--- src/rtl/clk_ratio_meter.sv ---
// clk_ratio_meter: measures the period and high time of a divided clock
// (i_meas_clk) in i_ref_clk cycles and checks the period against an expected
// ratio. It reports lock, per-capture mismatch and a sticky timeout.
// Optional duty check: define CLK_RATIO_METER_DUTY_CHECK_EN so that the high
// count must also equal floor(expected/2); o_duty_err is tied 0 otherwise.
// Outputs are valid-only: o_valid is a 1-cycle strobe with no ready/backpressure.
// o_ratio and o_high_cnt are stable from one o_valid to the next, and
// o_mismatch/o_duty_err are only ever high together with o_valid.
module clk_ratio_meter #(
  parameter int RATIO_W     = 8,
  parameter int CNT_W       = 10,
  parameter int SYNC_STAGES = 2,
  parameter int LOCK_COUNT  = 4,
  parameter int TIMEOUT     = 1000
) (
  input  logic               i_ref_clk,
  input  logic               i_rst_n,
  input  logic               i_meas_clk,
  input  logic               i_enable,
  input  logic [RATIO_W-1:0] i_expected_ratio,
  output logic [CNT_W-1:0]   o_ratio,
  output logic [CNT_W-1:0]   o_high_cnt,
  output logic               o_valid,
  output logic               o_mismatch,
  output logic               o_locked,
  output logic               o_timeout,
  output logic               o_duty_err,
  output logic [1:0]         o_dbg_state
);

  localparam int LOCK_W = $clog2(LOCK_COUNT + 1);
  localparam logic [LOCK_W-1:0] LOCK_MAX  = LOCK_W'(LOCK_COUNT);
  localparam logic [CNT_W-1:0]  TIMEOUT_C = CNT_W'(TIMEOUT);

  typedef enum logic [1:0] {
    ST_IDLE      = 2'd0,
    ST_WAIT_EDGE = 2'd1,
    ST_MEASURE   = 2'd2
  } state_e;

  state_e              state_q;
  logic [SYNC_STAGES-1:0] sync_q;
  logic                s_d_q;
  logic [CNT_W-1:0]    period_cnt_q;
  logic [CNT_W-1:0]    high_cnt_q;
  logic [LOCK_W-1:0]   lock_cnt_q;
  logic [CNT_W-1:0]    ratio_q;
  logic [CNT_W-1:0]    high_res_q;
  logic                valid_q;
  logic                mismatch_q;
  logic                locked_q;
  logic                timeout_q;
  logic                duty_err_q;

  logic                s;
  logic                edge_det;
  logic [CNT_W-1:0]    exp_ext;
  logic                check_en;
  logic                period_ok;
  logic                match;
  logic                duty_fail;
  logic [CNT_W-1:0]    period_inc_d;
  logic [CNT_W-1:0]    high_inc_d;
  logic [LOCK_W-1:0]   lock_inc_d;
  logic                timed_out;

  assign s        = sync_q[SYNC_STAGES-1];
  assign edge_det = s & ~s_d_q;

  // Synchronize the measured clock and keep its previous value for edge detection.
  always_ff @(posedge i_ref_clk or negedge i_rst_n) begin
    if (!i_rst_n) begin
      sync_q <= '0;
      s_d_q  <= 1'b0;
    end else begin
      sync_q <= {sync_q[SYNC_STAGES-2:0], i_meas_clk};
      s_d_q  <= s;
    end
  end

  // Compare of the in-flight count against the expected ratio (ratio 0/1 disables checking).
  always_comb begin
    exp_ext      = {{(CNT_W-RATIO_W){1'b0}}, i_expected_ratio};
    check_en     = |i_expected_ratio[RATIO_W-1:1];
    period_ok    = (period_cnt_q == exp_ext);
`ifdef CLK_RATIO_METER_DUTY_CHECK_EN
    match        = period_ok && (high_cnt_q == (exp_ext >> 1));
    duty_fail    = period_ok && (high_cnt_q != (exp_ext >> 1));
`else
    match        = period_ok;
    duty_fail    = 1'b0;
`endif
    period_inc_d = (period_cnt_q == '1) ? period_cnt_q : period_cnt_q + 1'b1;
    high_inc_d   = (high_cnt_q == '1) ? high_cnt_q : high_cnt_q + CNT_W'(s);
    lock_inc_d   = (lock_cnt_q == LOCK_MAX) ? lock_cnt_q : lock_cnt_q + 1'b1;
    timed_out    = (period_cnt_q >= TIMEOUT_C);
  end

  // Measurement FSM: discard the first partial period, then capture every full one.
  always_ff @(posedge i_ref_clk or negedge i_rst_n) begin
    if (!i_rst_n) begin
      state_q      <= ST_IDLE;
      period_cnt_q <= '0;
      high_cnt_q   <= '0;
      lock_cnt_q   <= '0;
      ratio_q      <= '0;
      high_res_q   <= '0;
      valid_q      <= 1'b0;
      mismatch_q   <= 1'b0;
      locked_q     <= 1'b0;
      timeout_q    <= 1'b0;
      duty_err_q   <= 1'b0;
    end else begin
      valid_q    <= 1'b0;
      mismatch_q <= 1'b0;
      duty_err_q <= 1'b0;
      case (state_q)
        ST_IDLE: begin
          period_cnt_q <= '0;
          high_cnt_q   <= '0;
          lock_cnt_q   <= '0;
          locked_q     <= 1'b0;
          if (i_enable) state_q <= ST_WAIT_EDGE;
        end
        ST_WAIT_EDGE: begin
          if (!i_enable) begin
            state_q      <= ST_IDLE;
            period_cnt_q <= '0;
            high_cnt_q   <= '0;
            lock_cnt_q   <= '0;
            locked_q     <= 1'b0;
          end else if (edge_det) begin
            period_cnt_q <= CNT_W'(1);
            high_cnt_q   <= CNT_W'(1);
            state_q      <= ST_MEASURE;
          end else if (timed_out) begin
            timeout_q    <= 1'b1;
            locked_q     <= 1'b0;
            lock_cnt_q   <= '0;
            period_cnt_q <= '0;
          end else begin
            period_cnt_q <= period_inc_d;
          end
        end
        ST_MEASURE: begin
          if (!i_enable) begin
            state_q      <= ST_IDLE;
            period_cnt_q <= '0;
            high_cnt_q   <= '0;
            lock_cnt_q   <= '0;
            locked_q     <= 1'b0;
          end else if (edge_det) begin
            ratio_q      <= period_cnt_q;
            high_res_q   <= high_cnt_q;
            valid_q      <= 1'b1;
            timeout_q    <= 1'b0;
            period_cnt_q <= CNT_W'(1);
            high_cnt_q   <= CNT_W'(1);
            if (!check_en) begin
              lock_cnt_q <= '0;
              locked_q   <= 1'b0;
            end else if (match) begin
              lock_cnt_q <= lock_inc_d;
              locked_q   <= (lock_inc_d == LOCK_MAX);
            end else begin
              mismatch_q <= 1'b1;
              duty_err_q <= duty_fail;
              lock_cnt_q <= '0;
              locked_q   <= 1'b0;
            end
          end else if (timed_out) begin
            timeout_q    <= 1'b1;
            locked_q     <= 1'b0;
            lock_cnt_q   <= '0;
            period_cnt_q <= '0;
            high_cnt_q   <= '0;
            state_q      <= ST_WAIT_EDGE;
          end else begin
            period_cnt_q <= period_inc_d;
            high_cnt_q   <= high_inc_d;
          end
        end
        default: state_q <= ST_IDLE;
      endcase
    end
  end

  assign o_ratio     = ratio_q;
  assign o_high_cnt  = high_res_q;
  assign o_valid     = valid_q;
  assign o_mismatch  = mismatch_q;
  assign o_locked    = locked_q;
  assign o_timeout   = timeout_q;
  assign o_duty_err  = duty_err_q;
  assign o_dbg_state = state_q;

endmodule

--- config.mk ---
export PLATFORM = asap7
export DESIGN_NAME = clk_ratio_meter
export DESIGN_NICKNAME = d
export VERILOG_FILES = /design/src/rtl/clk_ratio_meter.sv
export SDC_FILE = /design/constraint.sdc
export NUM_CORES = 1
export LEC_CHECK = 0
export ABC_AREA = 1
export ABC_CLOCK_PERIOD_IN_PS = 370
export BUFFER_PORTS_ARGS = -buffer_cell BUFx2_ASAP7_75t_R
export CAP_MARGIN = 10
export CORE_MARGIN = 0.75
export CORE_UTILIZATION = 30
export CORNER = TC
export DETAILED_ROUTE_END_ITERATION = 10
export GPL_TIMING_DRIVEN = 0
export HOLD_SLACK_MARGIN = 12.0
export MAX_ROUTING_LAYER = M5
export PLACE_DENSITY = 0.54
export SYNTH_ARGS = -nofsm -noshare
export SYNTH_HDL_FRONTEND = slang
export SYNTH_SLANG_ARGS = --single-unit
--- constraint.sdc ---
# times in ps, capacitances in fF
create_clock -name i_ref_clk -period 370 [get_ports i_ref_clk]
set_input_delay 18.5 -clock i_ref_clk [delete_from_list [all_inputs] [get_ports i_ref_clk]]
set_output_delay 18.5 -clock i_ref_clk [all_outputs]
set_load 1 [all_outputs]
--- asap7_excerpts/config.mk ---
# Excerpt of asap7/config.mk
# A value set with ?= is a default, which the design's own settings replace.
export DONT_USE_CELLS          = *x1p*_ASAP7* *xp*_ASAP7*
export DONT_USE_CELLS          += SDF* ICG*
export IO_PLACER_H             ?= M4
export IO_PLACER_V             ?= M5
export PLACE_DENSITY ?= 0.60
export MIN_ROUTING_LAYER       ?= M2
export MIN_CLK_ROUTING_LAYER   ?= M4
export MAX_ROUTING_LAYER       ?= M7
--- asap7_excerpts/tech.lef ---
# Excerpt of asap7/lef/asap7_tech_1x_201209.lef
LAYER M1
  TYPE ROUTING ;
  DIRECTION VERTICAL ;
  PITCH 0.036 ;
  WIDTH 0.018 ;
END M1
LAYER M2
  TYPE ROUTING ;
  DIRECTION HORIZONTAL ;
  WIDTH 0.018 ;
  PITCH 0.045 0.036 ;
END M2
LAYER M3
  TYPE ROUTING ;
  DIRECTION VERTICAL ;
  PITCH 0.036 ;
  WIDTH 0.018 ;
END M3
LAYER M4
  TYPE ROUTING ;
  DIRECTION HORIZONTAL ;
  PITCH 0.048 ;
  WIDTH 0.024 ;
END M4
LAYER M5
  TYPE ROUTING ;
  DIRECTION VERTICAL ;
  PITCH 0.048 ;
  WIDTH 0.024 ;
END M5
LAYER M6
  TYPE ROUTING ;
  DIRECTION HORIZONTAL ;
  PITCH 0.064 ;
  WIDTH 0.032 ;
END M6
LAYER M7
  TYPE ROUTING ;
  DIRECTION VERTICAL ;
  PITCH 0.064 ;
  WIDTH 0.032 ;
  TYPE ROUTING ;
  DIRECTION VERTICAL ;
END M7
# Excerpt of asap7/lef/asap7sc7p5t_28_R_1x_220121a.lef
SITE asap7sc7p5t
  CLASS CORE ;
  SIZE 0.054 BY 0.270 ;
END asap7sc7p5t
--- asap7_excerpts/setRC.tcl ---
# Excerpt of asap7/setRC.tcl
# kohm/um and fF/um, for estimates until the routed wires are extracted.
set_layer_rc -layer M2 -resistance 4.62311E-02 -capacitance 1.84542E-01
set_layer_rc -layer M3 -resistance 3.63251E-02 -capacitance 1.53955E-01
set_layer_rc -layer M4 -resistance 2.03083E-02 -capacitance 1.89434E-01
set_layer_rc -layer M5 -resistance 1.93005E-02 -capacitance 1.71593E-01
set_layer_rc -layer M6 -resistance 1.18619E-02 -capacitance 1.76146E-01
set_layer_rc -layer M7 -resistance 1.25311E-02 -capacitance 1.47030E-01
set_wire_rc -signal -resistance 3.23151E-02 -capacitance 1.73323E-01
set_wire_rc -clock -resistance 5.13971E-02 -capacitance 1.44549E-01
--- asap7_excerpts/cells.lib ---
/* Excerpt of the cell library that the flow read, with its values unchanged. It holds, for a
   selection of cell families, the type with the most total area after synthesis of run 1. It also
   covers part of the worst setup path after layout of run 1. Some of that path's arcs have their
   delay table, in full. Of an arc's conditions, only those that set its delay on the path are kept.
   Further tables are examples, with their first few index points only. Units and nominal
   conditions, the same in each file, are given once. Other cells, attributes and tables are
   omitted. */
/* asap7/lib/NLDM/asap7sc7p5t_AO_RVT_TT_nldm_211120.lib.gz */
library (asap7sc7p5t_AO_RVT_TT_nldm_211120) {
  delay_model : table_lookup;
  capacitive_load_unit (1,ff);
  leakage_power_unit : "1pW";
  time_unit : "1ps";
  voltage_unit : "1V";
  nom_temperature : 25;
  nom_voltage : 0.7;
  operating_conditions (PVT_0P7V_25C) {
    process : 1;
    temperature : 25;
    voltage : 0.7;
  }
  lu_table_template (delay_template_7x7_x1) {
    variable_1 : input_net_transition;
    variable_2 : total_output_net_capacitance;
  }
  cell (AOI21x1_ASAP7_75t_R) {
    area : 0.11664;
    pin (Y) {
      direction : output;
      function : "(!A1 * !B) + (!A2 * !B)";
      max_capacitance : 23.04;
      timing () {
        related_pin : "B";
        timing_sense : negative_unate;
        timing_type : combinational;
        when : "(A1 * !A2)";
        cell_rise (delay_template_7x7_x1) {
          index_1 ("5, 10, 20, 40, 80, 160, 320");
          index_2 ("0.36, 0.72, 1.44, 2.88, 5.76, 11.52, 23.04");
          values ( \
            "8.80199, 10.2761, 13.1697, 18.8431, 30.0584, 52.3643, 96.8933", \
            "10.3047, 11.7541, 14.7002, 20.4118, 31.6265, 53.9589, 98.4339", \
            "13.0771, 14.8806, 17.9231, 23.5692, 34.8207, 57.2122, 101.641", \
            "16.8376, 19.17, 23.2923, 30.0869, 41.5055, 63.7484, 108.211", \
            "21.7051, 24.8988, 30.3837, 39.5375, 54.1464, 77.5279, 121.396", \
            "28.1571, 32.4026, 39.7459, 52.1511, 71.3536, 102.296, 149.052", \
            "36.7224, 42.3474, 52.0501, 68.4358, 94.4841, 135.466, 197.9" \
          );
        }
      }
    }
    pin (A1) {
      direction : input;
      capacitance : 1.11252;
      rise_capacitance : 1.09883;
      fall_capacitance : 1.11252;
    }
    pin (A2) {
      direction : input;
      capacitance : 0.963289;
      rise_capacitance : 0.963289;
      fall_capacitance : 0.962465;
    }
    pin (B) {
      direction : input;
      capacitance : 1.13437;
      rise_capacitance : 1.13437;
      fall_capacitance : 1.1324;
    }
  }
}
/* asap7/lib/NLDM/asap7sc7p5t_INVBUF_RVT_TT_nldm_220122.lib.gz */
library (asap7sc7p5t_INVBUF_RVT_TT_nldm_211120) {
  cell (INVx1_ASAP7_75t_R) {
    area : 0.04374;
    leakage_power () {
      value : 51.1588;
    }
    pin (Y) {
      direction : output;
      function : "!A";
      max_capacitance : 46.08;
    }
    pin (A) {
      direction : input;
      capacitance : 0.619928;
      rise_capacitance : 0.619928;
      fall_capacitance : 0.619647;
    }
  }
}
/* asap7/lib/NLDM/asap7sc7p5t_OA_RVT_TT_nldm_211120.lib.gz */
library (asap7sc7p5t_OA_RVT_TT_nldm_211120) {
  lu_table_template (delay_template_7x7_x1) {
    variable_1 : input_net_transition;
    variable_2 : total_output_net_capacitance;
  }
  cell (OA21x2_ASAP7_75t_R) {
    area : 0.10206;
    pin (Y) {
      direction : output;
      function : "(A1 * B) + (A2 * B)";
      max_capacitance : 92.16;
      timing () {
        related_pin : "A1";
        timing_sense : positive_unate;
        timing_type : combinational;
        cell_fall (delay_template_7x7_x1) {
          index_1 ("5, 10, 20, 40, 80, 160, 320");
          index_2 ("1.44, 2.88, 5.76, 11.52, 23.04, 46.08, 92.16");
          values ( \
            "23.8591, 27.3456, 33.0815, 43.1277, 62.1637, 99.7438, 174.61", \
            "25.1168, 28.5936, 34.3381, 44.4101, 63.4601, 101.034, 175.903", \
            "27.6404, 31.1131, 36.8611, 46.9376, 66.0017, 103.549, 178.44", \
            "32.2388, 35.7356, 41.5246, 51.5884, 70.4543, 108.009, 182.874", \
            "39.1001, 42.8197, 48.804, 59.0562, 78.017, 115.582, 190.418", \
            "49.133, 53.105, 59.41, 69.9982, 89.3092, 126.96, 201.885", \
            "63.2581, 67.6833, 74.4906, 85.5832, 104.962, 142.539, 217.486" \
          );
        }
      }
    }
    pin (A1) {
      direction : input;
      capacitance : 0.554684;
      rise_capacitance : 0.547145;
      fall_capacitance : 0.554684;
    }
    pin (A2) {
      direction : input;
      capacitance : 0.584891;
      rise_capacitance : 0.583924;
      fall_capacitance : 0.584891;
    }
    pin (B) {
      direction : input;
      capacitance : 0.572654;
      rise_capacitance : 0.572654;
      fall_capacitance : 0.565111;
    }
  }
  cell (OAI21x1_ASAP7_75t_R) {
    area : 0.11664;
    leakage_power () {
      value : 140.085;
    }
    pin (Y) {
      direction : output;
      function : "(!A1 * !A2) + (!B)";
      max_capacitance : 46.08;
    }
    pin (A1) {
      direction : input;
      capacitance : 1.1124;
      rise_capacitance : 1.1124;
      fall_capacitance : 1.09705;
    }
    pin (A2) {
      direction : input;
      capacitance : 0.952497;
      rise_capacitance : 0.952497;
      fall_capacitance : 0.952422;
    }
    pin (B) {
      direction : input;
      capacitance : 1.25069;
      rise_capacitance : 1.24855;
      fall_capacitance : 1.25069;
    }
  }
}
/* asap7/lib/NLDM/asap7sc7p5t_SEQ_RVT_TT_nldm_220123.lib */
library (asap7sc7p5t_SEQ_RVT_TT_nldm_220123) {
  power_lut_template (passive_power_template_7x1) {
    variable_1 : input_transition_time;
  }
  cell (DFFASRHQNx1_ASAP7_75t_R) {
    area : 0.37908;
    leakage_power () {
      value : 288.555;
    }
    pin (QN) {
      direction : output;
      function : "IQN";
      max_capacitance : 46.08;
    }
    pin (CLK) {
      direction : input;
      capacitance : 0.462899;
      rise_capacitance : 0.462899;
      fall_capacitance : 0.461096;
      internal_power () {
        when : "(!D * !RESETN * !SETN * !QN)";
        rise_power (passive_power_template_7x1) {
          index_1 ("5, 10");
          values ( \
            "0.267014, 0.264108" \
          );
        }
      }
    }
    pin (D) {
      direction : input;
      capacitance : 0.561679;
      rise_capacitance : 0.561679;
      fall_capacitance : 0.558755;
    }
    pin (RESETN) {
      direction : input;
      capacitance : 0.73979;
      rise_capacitance : 0.73979;
      fall_capacitance : 0.737324;
    }
    pin (SETN) {
      direction : input;
      capacitance : 1.07945;
      rise_capacitance : 1.07724;
      fall_capacitance : 1.07945;
    }
    ff (IQN,IQNN) {
      clear : "!SETN";
      clocked_on : "CLK";
      next_state : "!D";
      preset : "!RESETN";
    }
  }
}
/* asap7/lib/NLDM/asap7sc7p5t_SIMPLE_RVT_TT_nldm_211120.lib.gz */
library (asap7sc7p5t_SIMPLE_RVT_TT_nldm_211120) {
  cell (NAND2x1_ASAP7_75t_R) {
    area : 0.08748;
    leakage_power () {
      value : 91.2355;
    }
    pin (Y) {
      direction : output;
      function : "(!A) + (!B)";
      max_capacitance : 46.08;
    }
    pin (A) {
      direction : input;
      capacitance : 0.990183;
      rise_capacitance : 0.990183;
      fall_capacitance : 0.953971;
    }
    pin (B) {
      direction : input;
      capacitance : 0.990331;
      rise_capacitance : 0.988843;
      fall_capacitance : 0.990331;
    }
  }
  cell (NOR2x1_ASAP7_75t_R) {
    area : 0.08748;
    leakage_power () {
      value : 82.0628;
    }
    pin (Y) {
      direction : output;
      function : "(!A * !B)";
      max_capacitance : 46.08;
    }
    pin (A) {
      direction : input;
      capacitance : 1.00136;
      rise_capacitance : 0.963743;
      fall_capacitance : 1.00136;
    }
    pin (B) {
      direction : input;
      capacitance : 1.01718;
      rise_capacitance : 1.01718;
      fall_capacitance : 1.01471;
    }
  }
}
# Cells and area after synthesis of run 1, for the excerpt's cell types
# synth_cell_usage
lib_cell	n	total_area_um2
DFFASRHQNx1	52	19.712
NOR2x1	50	4.374
OAI21x1	25	2.916
INVx1	63	2.756
NAND2x1	30	2.624
AOI21x1	8	0.933
OA21x2	8	0.816
other types (23)	100	10.731
total	336	44.863

# Cell delays on the worst setup path of the routed design of run 1
# Extracted parasitics: loads include the wires, and delays are computed at the effective capacitance, not at the whole load.
# layout_launch
path_kind	flip-flop to flip-flop
launch_clock_arrival_ps	58.2
# layout_path_arcs
lib_cell	arc	edges	wire_delay_in_ps	in_slew_ps	load_cap_fF	arc_delay_ps
DFFASRHQNx1	CLK to QN	rise to rise	0.0	27.6	5.03	82.5
INVx1	A to Y	rise to fall	0.4	59.5	1.53	21.1
OA21x2	A1 to Y	fall to fall	0.1	24.0	1.99	29.8
NAND2x2	A to Y	fall to rise	0.2	13.5	9.58	28.7
NAND2x2	B to Y	rise to fall	1.8	51.7	4.94	22.9
OAI21x1	A2 to Y	fall to rise	0.1	29.7	8.62	47.0
OAI21x1	B to Y	rise to fall	1.7	84.7	1.20	24.2
AOI21x1	B to Y	fall to rise	0.1	26.9	0.69	16.2
# layout_capture
t_arrival_ps	335.3
t_required_ps	413.7
path_slack_ps	78.4

==> flow_metrics.tcl, run 1 <==
set metrics [dict create \
    status "finished, final reports clean" \
    multi_input_area_sq_um 21.3 \
    hold_ws_ps 19.4 \
    antenna_left 0 \
    postSynth.asyncResetShare 1.00 \
    p_int_mw 0.297 \
    synth_seq_cells 52 \
    nets 453 \
    drt_iter0_drc 54 \
    r2r_end "period_cnt_q[8]" \
    drv_slew 0 \
    path_cells "INVx1 > OA21x2 > NAND2x2 > NAND2x2 > OAI21x1 > OAI21x1 > AOI21x1" \
    gp_congestion 0.555 \
    die_h_um 13.7 \
    min_period_ps 292 \
    r2r.worst_path.cells 7 \
    endpoint_kind "flip-flop" \
    ctsResizeCount 0 \
    area_growth_pct 20.4 \
    fin_ws_ps 78.4 \
    worst-path-buf-inv 1 \
    track_usage 0.0719 \
    path_delay_family "compound AO/OA/AOI/OAI gates" \
    cap_violations 0 \
    post-route-period-util 0.788 \
    synthDistinctLibCells 30 \
    yosysTopAreaCell "DFFASRHQNx1" \
    dr_total_vias 2967 \
    sequentialPowerShare 0.422 \
    route.m4.wl_um 53 \
    grt_first_pass_wirelength_um 1360 \
    dr.pass1.iters 3 \
    crit_path_top_delay_cell "DFFASRHQNx1" \
    total_power_mw 0.468 \
    sw_frac_of_total 0.365 \
    final_area_sq_um 54.0 \
    critPathArrivalTime_ps 335 \
    cts.path.max_buffers 2 \
    cts-root-buf "BUFx4" \
    tightest_slew_ps 232 \
    max-slew-margin-rel 0.276 \
    cts_tree "built" \
    hp-class "input port to async pin" \
    ctsHtreeMaxLevel 2 \
    seq_area_sq_um 19.7 \
    synth_commonest_cells "63 x INVx1, 52 x DFFASRHQNx1, 50 x NOR2x1" \
    drive_gt1_frac 0.238 \
    portBuffers 37 \
    grt_pass1_vias 2898 \
    crit_required_ps 414 \
    routed_via_density 5.58 \
    tns_ps 0 \
    synth_ff_type "DFFASRHQNx1" \
    combPwrFrac 0.377 \
    hold_buffers 9 \
    seq_area_frac_synth 0.439 \
    dp_hpwl_um 615 \
    numCtsBuffers 5 \
    grt_start_max_net_pins 53 \
    cts.reportedPaths.clkPinSlew_ps 28 \
    yosys.cell_count.top_type "INVx1" \
    postCtsSetupBuffers 0 \
    diodes 0 \
    switching_power_mw 0.171 \
    place_area_sq_um 52.4 \
    rsz0062_at_grt "no" \
    finalHoldViolCount 0 \
    fin_skew_ps 5.49 \
    syn_area_sq_um 44.9 \
    yosysWarningCount 1 \
    grt_overflow 0 \
    leakage_nw 37.4 \
    reg2reg_from "period_cnt_q[3]" \
    dieArea_sq_um 188 \
    routed_wl_um 830 \
    cts_sinks 52 \
    fill_cells 730 \
    synth.top_cell.area_share 0.439 \
    cp-start-kind "flip-flop" \
    dieWidth_um 13.7 \
    num_io_pins 39 \
    synth.avg_cell_area_sq_um 0.134 \
    r2r_slack_ps 78 \
    syn_inst 336 \
    max-vdd-ir-drop_mv 1.89 \
    synth_area_leaders "DFFASRHQNx1 44%, NOR2x1 9.7%, OAI21x1 6.5%" \
    pre_cts_ws_ps 74.4 \
    wl_m2_um 349 \
    pwr-share-clk 0.201 \
    max_stage_delay_ps 83 \
    worst-path-max-fanout 9 \
    core_sq_um 148 \
    clock_latency_ps 61 \
    crit_type "flip-flop to flip-flop" \
    power_density_mw_per_mm2 8660 \
    drc 0 \
    rows 45 \
    setup_viol 0 \
    wl_per_cell_um 1.56 \
    m3_length_um 412 \
    fmax_mhz 3430 \
    start_util 0.303 \
]
==> worst reg2reg max path, stage delays in order (launching register included) <==
cell	delay, ps
DFFASRHQNx1	83
INVx1	22
OA21x2	30
NAND2x2	29
NAND2x2	25
OAI21x1	47
OAI21x1	26
AOI21x1	16
==> flip-flops by register name, summed over array words and instances, names as in the netlist <==
name / count
high_cnt_q: 10
lock_cnt_q: 3
o_dbg_state: 2
o_high_cnt: 10
o_locked: 1
o_mismatch: 1
o_ratio: 10
o_timeout: 1
o_valid: 1
period_cnt_q: 10
s_d_q: 1
sync_q: 2
==> metrics by stage <==
step | cells | utilization
2_1_floorplan | 387 | -
5_1_grt | 532 | 0.364
6_report | 532 | 0.364
3_5_place_dp | 514 | 0.353
4_1_cts | 531 | 0.364
3_3_place_gp | 514 | 0.353
==> layout make-up <==
cell class,instances,area share
Timing Repair Buffer,47,0.0634
Inverter,66,0.0545
Clock inverter,1,0.00135
Buffer,9,0.0151
Sequential cell,52,0.365
Tie cell,53,0.0429
Clock buffer,7,0.0146
Tap cell,90,0.0486
Multi-Input combinational cell,207,0.394
==> cell usage in the layout, fill, tap and decap left out, drive strengths merged, types with 2 or more instances in the layout <==
cell type	count
AND4	2
AND3	15
NAND2	34
NOR2	51
INV	67
XOR2	11
OA21	8
NAND3	3
AOI21	8
AO21	27
AND2	5
DFFASRHQN	52
XNOR2	6
TIEHI	52
OAI21	25
NOR3	2
OR3	6
BUF	63
==> power by group through the flow <==
stage                     Clock [mW]  Combinational [mW]  Sequential, mW
final                         0.0940               0.176           0.197
after CTS                     0.0964               0.179           0.198
after global placement             0               0.176           0.202
after floorplan                    0               0.129           0.199
after detailed placement           0               0.176           0.202
after global routing           0.101               0.187           0.200
==> worst max path at each step <==
| stage | from | cells past startpoint | end |
|---|---|---|---|
| finish | period_cnt_q[3] | 7 | period_cnt_q[8] |
| global route | period_cnt_q[3] | 7 | period_cnt_q[8] |
| CTS | period_cnt_q[3] | 7 | period_cnt_q[8] |
| detailed placement | period_cnt_q[3] | 7 | period_cnt_q[8] |
| global placement | period_cnt_q[6] | 7 | period_cnt_q[8] |
| floorplan | period_cnt_q[6] | 7 | period_cnt_q[8] |
==> metal layers <==
metal | vias to the layer above | global-route usage | part of all wire
M7 | - | - | 0
M6 | 0 | - | 0
M5 | 0 | 0.0123 | 0.018
M4 | 17 | 0.0161 | 0.064
M3 | 115 | 0.113 | 0.50
M2 | 1639 | 0.127 | 0.42
M1 | 1196 | - | -
==> logic make-up after synthesis <==
group | Yosys count | synth area share
AO/OA/AOI/OAI | 71 | 0.166
XOR/XNOR | 17 | 0.0608
buffers and inverters | 75 | 0.0838
flip-flops | 52 | 0.439
other | 2 | 0.00195
AND/OR/NAND/NOR | 119 | 0.248
Note: power is estimated with default switching activity, not from simulation.
==> run 2: changes to the inputs <==
Settings changed: ABC_AREA 1 to 0, ABC_CLOCK_PERIOD_IN_PS 370 to 290, PLACE_DENSITY 0.54 to 0.55.
Clock period 370 ps to 290 ps, I/O delays scaled along.
==> flow_metrics.tcl, run 2 <==
set metrics [dict create \
    violations "hold timing, setup timing" \
    yosys.cell_count.top_type "DFFASRHQNx1" \
    synth_ff_type "DFFASRHQNx1" \
    max-slew-margin-rel 0.178 \
    postSynth.asyncResetShare 1.00 \
    synth_area_leaders "DFFASRHQNx1 50%, NAND2x1 6.8%, OA21x2 6.2%" \
    dp_hpwl_um 519 \
    drt_iter0_drc 62 \
    grt_first_pass_wirelength_um 1210 \
    drv_slew 0 \
    syn_inst 275 \
    critPathArrivalTime_ps 346 \
    leakage_nw 40.4 \
    r2r.worst_path.cells 7 \
    final_area_sq_um 51.5 \
    routed_via_density 5.70 \
    die_h_um 13.0 \
    max-vdd-ir-drop_mv 2.48 \
    finalHoldViolCount 4 \
    cts-root-buf "BUFx4" \
    grt_start_max_net_pins 53 \
    wl_per_cell_um 1.52 \
    clock_latency_ps 59 \
    seq_area_frac_synth 0.495 \
    hold_ws_ps -0.697 \
    tightest_slew_ps 263 \
    worst-path-max-fanout 4 \
    route.m4.wl_um 44 \
    gp_congestion 0.578 \
    power_density_mw_per_mm2 8940 \
    drc 0 \
    cts_tree "built" \
    cts_sinks 52 \
    fin_ws_ps -11.8 \
    crit_type "flip-flop to flip-flop" \
    endpoint_kind "flip-flop" \
    routed_wl_um 742 \
    core_sq_um 130 \
    rsz0062_at_grt "yes" \
    wl_m2_um 316 \
    synthDistinctLibCells 31 \
    synth_seq_cells 52 \
    hp-class "input port to async pin" \
    r2r_slack_ps -12 \
    dr.pass1.iters 4 \
    grt_overflow 0 \
    place_area_sq_um 47.3 \
    fin_skew_ps 3.80 \
    cts.reportedPaths.clkPinSlew_ps 29 \
    cts.path.max_buffers 2 \
    numCtsBuffers 5 \
    final_cell_mix "52 x DFFASRHQNx1, 52 x TIEHIx1, 46 x BUFx2, 37 x INVx1, 32 x BUFx3" \
    area_growth_pct 29.5 \
    rows 42 \
    synth.top_cell.area_share 0.495 \
    synth.avg_cell_area_sq_um 0.145 \
    syn_area_sq_um 39.8 \
    yosysTopAreaCell "DFFASRHQNx1" \
    tns_ps -26.0 \
    yosysWarningCount 1 \
    setup_viol 5 \
    cap_violations 0 \
    nets 415 \
    ctsHtreeMaxLevel 2 \
    reg2reg_from "o_dbg_state[0]" \
    fmax_mhz 3310 \
    synth-xor-area-share 0.0605 \
    synth_comb_area_leader "simple AND/OR/NAND/NOR gates" \
    stdcell_count 488 \
    r2r_end "period_cnt_q[9]" \
    track_usage 0.0735 \
    endpoint "period_cnt_q[9]" \
    diodes 0 \
    synth-simple-area-share 0.237 \
    drive_gt1_frac 0.396 \
    num_io_pins 39 \
    post-route-period-util 1.04 \
    dr_total_vias 2783 \
    critPathLaunch "o_dbg_state[0]" \
    dieArea_sq_um 169 \
    cp-start-kind "flip-flop" \
    portBuffers 36 \
    min_period_ps 302 \
    synth_commonest_cells "52 x DFFASRHQNx1, 38 x INVx1, 31 x NAND2x1" \
    antenna_left 0 \
    fill_cells 670 \
    dpl.cell_count 446 \
    grt_pass1_vias 2649 \
    dieWidth_um 13.0 \
    status "complete, but fails checks" \
    synth_compound_area_frac 0.133 \
    synth_fa_ha_area_frac 0.00330 \
    m3_length_um 352 \
    start_util 0.305 \
    crit_required_ps 334 \
]
## run 2: critical path, cell delays in order (launching register included)
cell and delay, ps:
DFFASRHQNx1 63, BUFx6f 21, NOR2x2 11, OR5x1 52, OR4x1 48, OR3x1 37, XOR2x2 35, AND2x2 19
## run 2: cell type report
type / count / area, sq um / share of cell area
Buffer: 11 / 1.04 / 0.0201
Clock buffer: 6 / 0.685 / 0.0133
Clock inverter: 2 / 0.175 / 0.00340
Inverter: 40 / 1.84 / 0.0357
Multi-Input combinational cell: 170 / 17.8 / 0.345
Sequential cell: 52 / 19.7 / 0.383
Tap cell: 84 / 2.45 / 0.0475
Tie cell: 53 / 2.32 / 0.0450
Timing Repair Buffer: 70 / 5.55 / 0.108
## run 2: timing repair
item	CTS	global route
hold buffers	7	0
endpoints found under the setup margin	34	29
pin swaps	13	7
gates resized for setup	9	2
endpoints found under the hold margin	56	0
setup buffers	25	2
## run 2: how the worst min path moves through the flow
stage	cells past startpoint	slack [ps]	end	from
global route	5	16	sync_q[0]	i_meas_clk
global placement	1	20	sync_q[0]	i_meas_clk
CTS	4	15	o_dbg_state[0]	i_enable
floorplan	0	-7	high_cnt_q[0]	i_rst_n
detailed placement	1	20	sync_q[0]	i_meas_clk
finish	2	-0.7	o_high_cnt[2]	i_rst_n
## run 2: report_power, final
| group | total (mW) | switching, mW | internal, mW |
|---|---|---|---|
| clock network | 0.117 | 0.0702 | 0.0464 |
| logic | 0.150 | 0.0701 | 0.0798 |
| registers | 0.194 | 0.00950 | 0.185 |
| total | 0.461 | 0.150 | 0.311 |
## run 2: kinds of logic (layout without fill, tap and decap cells)
kind of cell / after synthesis / after routing
simple gates: 103 / 103
fa+ha+maj: 1 / 1
other cells: 2 / 53
flops: 52 / 52
xor+xnor: 15 / 15
compound gates: 51 / 51
buf+inv: 51 / 129
## run 2: metrics by stage
step	setup slack (ps)	total power [mW]	hold slack [ps]	utilization
global route	-16.6	0.481	16.5	0.395
finish	-11.8	0.461	-0.697	0.395
detailed placement	-31.8	0.340	20.1	0.363
floorplan	-19.8	0.293	-6.66	-
global placement	-32.2	0.339	20.1	0.363
CTS	-14.0	0.466	15.0	0.393
## run 2: routing by layer
layer	up-vias	part of all wire	track usage
M3	114	0.47	0.109
M5	0	0.038	0.0198
M7	-	0	-
M2	1537	0.43	0.134
M6	0	0	-
M4	28	0.059	0.0137
M1	1104	-	-
==> run 3: changes to the inputs <==
Settings changed: REMOVE_ABC_BUFFERS set to 1.
==> flow_metrics.tcl, run 3 (synthesis gave the netlist of run 2 again) <==
set metrics [dict create \
    status "complete, but fails checks" \
    cp-start-kind "flip-flop" \
    stdcell_count 489 \
    core_sq_um 130 \
    area_growth_pct 30.1 \
    max_stage_delay_ps 83 \
    grt_pass1_vias 2630 \
    final_cell_mix "52 x DFFASRHQNx1, 52 x TIEHIx1, 45 x BUFx2, 37 x INVx1, 35 x BUFx3" \
    dr_total_vias 2824 \
    clock_latency_ps 59 \
    max-slew-margin-rel 0.259 \
    wl_m2_um 301 \
    rsz0062_at_grt "yes" \
    portBuffers 37 \
    hp-class "input port to async pin" \
    critPathArrivalTime_ps 341 \
    path_cells "OR5x1 > OR4x1 > OR3x1 > XOR2x2 > AND2x2" \
    finalHoldViolCount 0 \
    endpoint_kind "flip-flop" \
    cts_sinks 52 \
    max-vdd-ir-drop_mv 2.34 \
    drv_slew 0 \
    leakage_nw 41.3 \
    diodes 0 \
    post-route-period-util 1.03 \
    cts-root-buf "BUFx4" \
    fin_ws_ps -8.45 \
    grt_first_pass_wirelength_um 1200 \
    min_period_ps 298 \
    tns_ps -9.27 \
    drt_iter0_drc 96 \
    cts.reportedPaths.clkPinSlew_ps 29 \
    setup_viol 2 \
    dieArea_sq_um 169 \
    start_util 0.305 \
    final_area_sq_um 51.8 \
    fin_skew_ps 4.08 \
    dr.pass1.iters 4 \
    antenna_left 0 \
    drive_gt1_frac 0.398 \
    grt_start_max_net_pins 53 \
    violations "setup timing" \
    dpl.cell_count 437 \
    crit_type "flip-flop to flip-flop" \
    routed_via_density 5.78 \
    nets 416 \
    gp_congestion 0.597 \
    route.m4.wl_um 48 \
    tightest_slew_ps 237 \
    grt_overflow 0 \
    numCtsBuffers 5 \
    ctsHtreeMaxLevel 2 \
    drc 0 \
    dp_hpwl_um 496 \
    cts.path.max_buffers 2 \
    track_usage 0.0730 \
    place_area_sq_um 46.6 \
    crit_path_top_delay_cell "DFFASRHQNx1" \
    wl_per_cell_um 1.51 \
    fmax_mhz 3350 \
    num_io_pins 39 \
    rows 42 \
    power_density_mw_per_mm2 8950 \
    path_delay_family "simple AND/OR/NAND/NOR gates" \
    crit_required_ps 333 \
    dieWidth_um 13.0 \
    r2r_slack_ps -8 \
    routed_wl_um 736 \
    die_h_um 13.0 \
    cap_violations 0 \
    worst-path-max-fanout 5 \
    worst-path-buf-inv 0 \
    m3_length_um 358 \
    cts_tree "built" \
]
run 3: path summary, 6_finish.rpt:
path / start / to / depth (start not counted)
max reg2reg: period_cnt_q[2] / period_cnt_q[9] / 5
max: period_cnt_q[2] / period_cnt_q[9] / 5
min reg2reg: sync_q[0] / sync_q[1] / 1
min in group i_ref_clk: i_enable / o_dbg_state[0] / 4
min: i_rst_n / o_high_cnt[2] / 2
max in group asynchronous: i_rst_n / o_ratio[6] / 2
run 3: worst register-to-register path: cells and delay by family, from the launching register on:
family,cells,stage delay [ps]
simple gates,4,164
flops,1,83
xor+xnor,1,35
run 3: layout make-up:
type	instances	area (sq um)
Clock inverter	1	0.0729
Tie cell	53	2.32
Tap cell	84	2.45
Sequential cell	52	19.7
Inverter	40	1.84
Multi-Input combinational cell	170	17.7
Fill cell	695	78.7
Timing Repair Buffer	82	6.88
Clock buffer	7	0.787
run 3: per-layer routing:
metal  share of wire  up-vias  global-route usage
M1                 -     1107                   -
M2              0.41     1556               0.128
M3              0.49      132               0.111
M4             0.065       29              0.0154
M5             0.038        0              0.0195
M6                 0        0                   -
M7                 0        -                   -
run 3: repair_timing:
item,in CTS,in global routing
endpoints found under the setup margin,32,12
setup buffers,31,6
endpoints found under the hold margin,56,0
pin swaps,16,14
hold buffers,7,0
resized for setup,10,1
run 3: stage by stage:
step / power, mW / worst slack [ps] / util / hold WS [ps]
floorplan: 0.288 / -105 / - / -6.66
global placement: 0.334 / -154 / 0.354 / 20.4
detailed placement: 0.335 / -60.9 / 0.357 / 20.0
CTS: 0.465 / -9.15 / 0.393 / 15.1
global route: 0.483 / -14.0 / 0.397 / 15.1
finish: 0.463 / -8.45 / 0.397 / 11.2
run 3: where the power goes:
part           internal, mW  switching (mW)  total (mW)  leakage, nW
sequential            0.185          0.0105       0.195         7.83
combinational        0.0804          0.0697       0.150         32.4
clock                0.0507          0.0670       0.118         1.05
total                 0.316           0.147       0.463         41.3
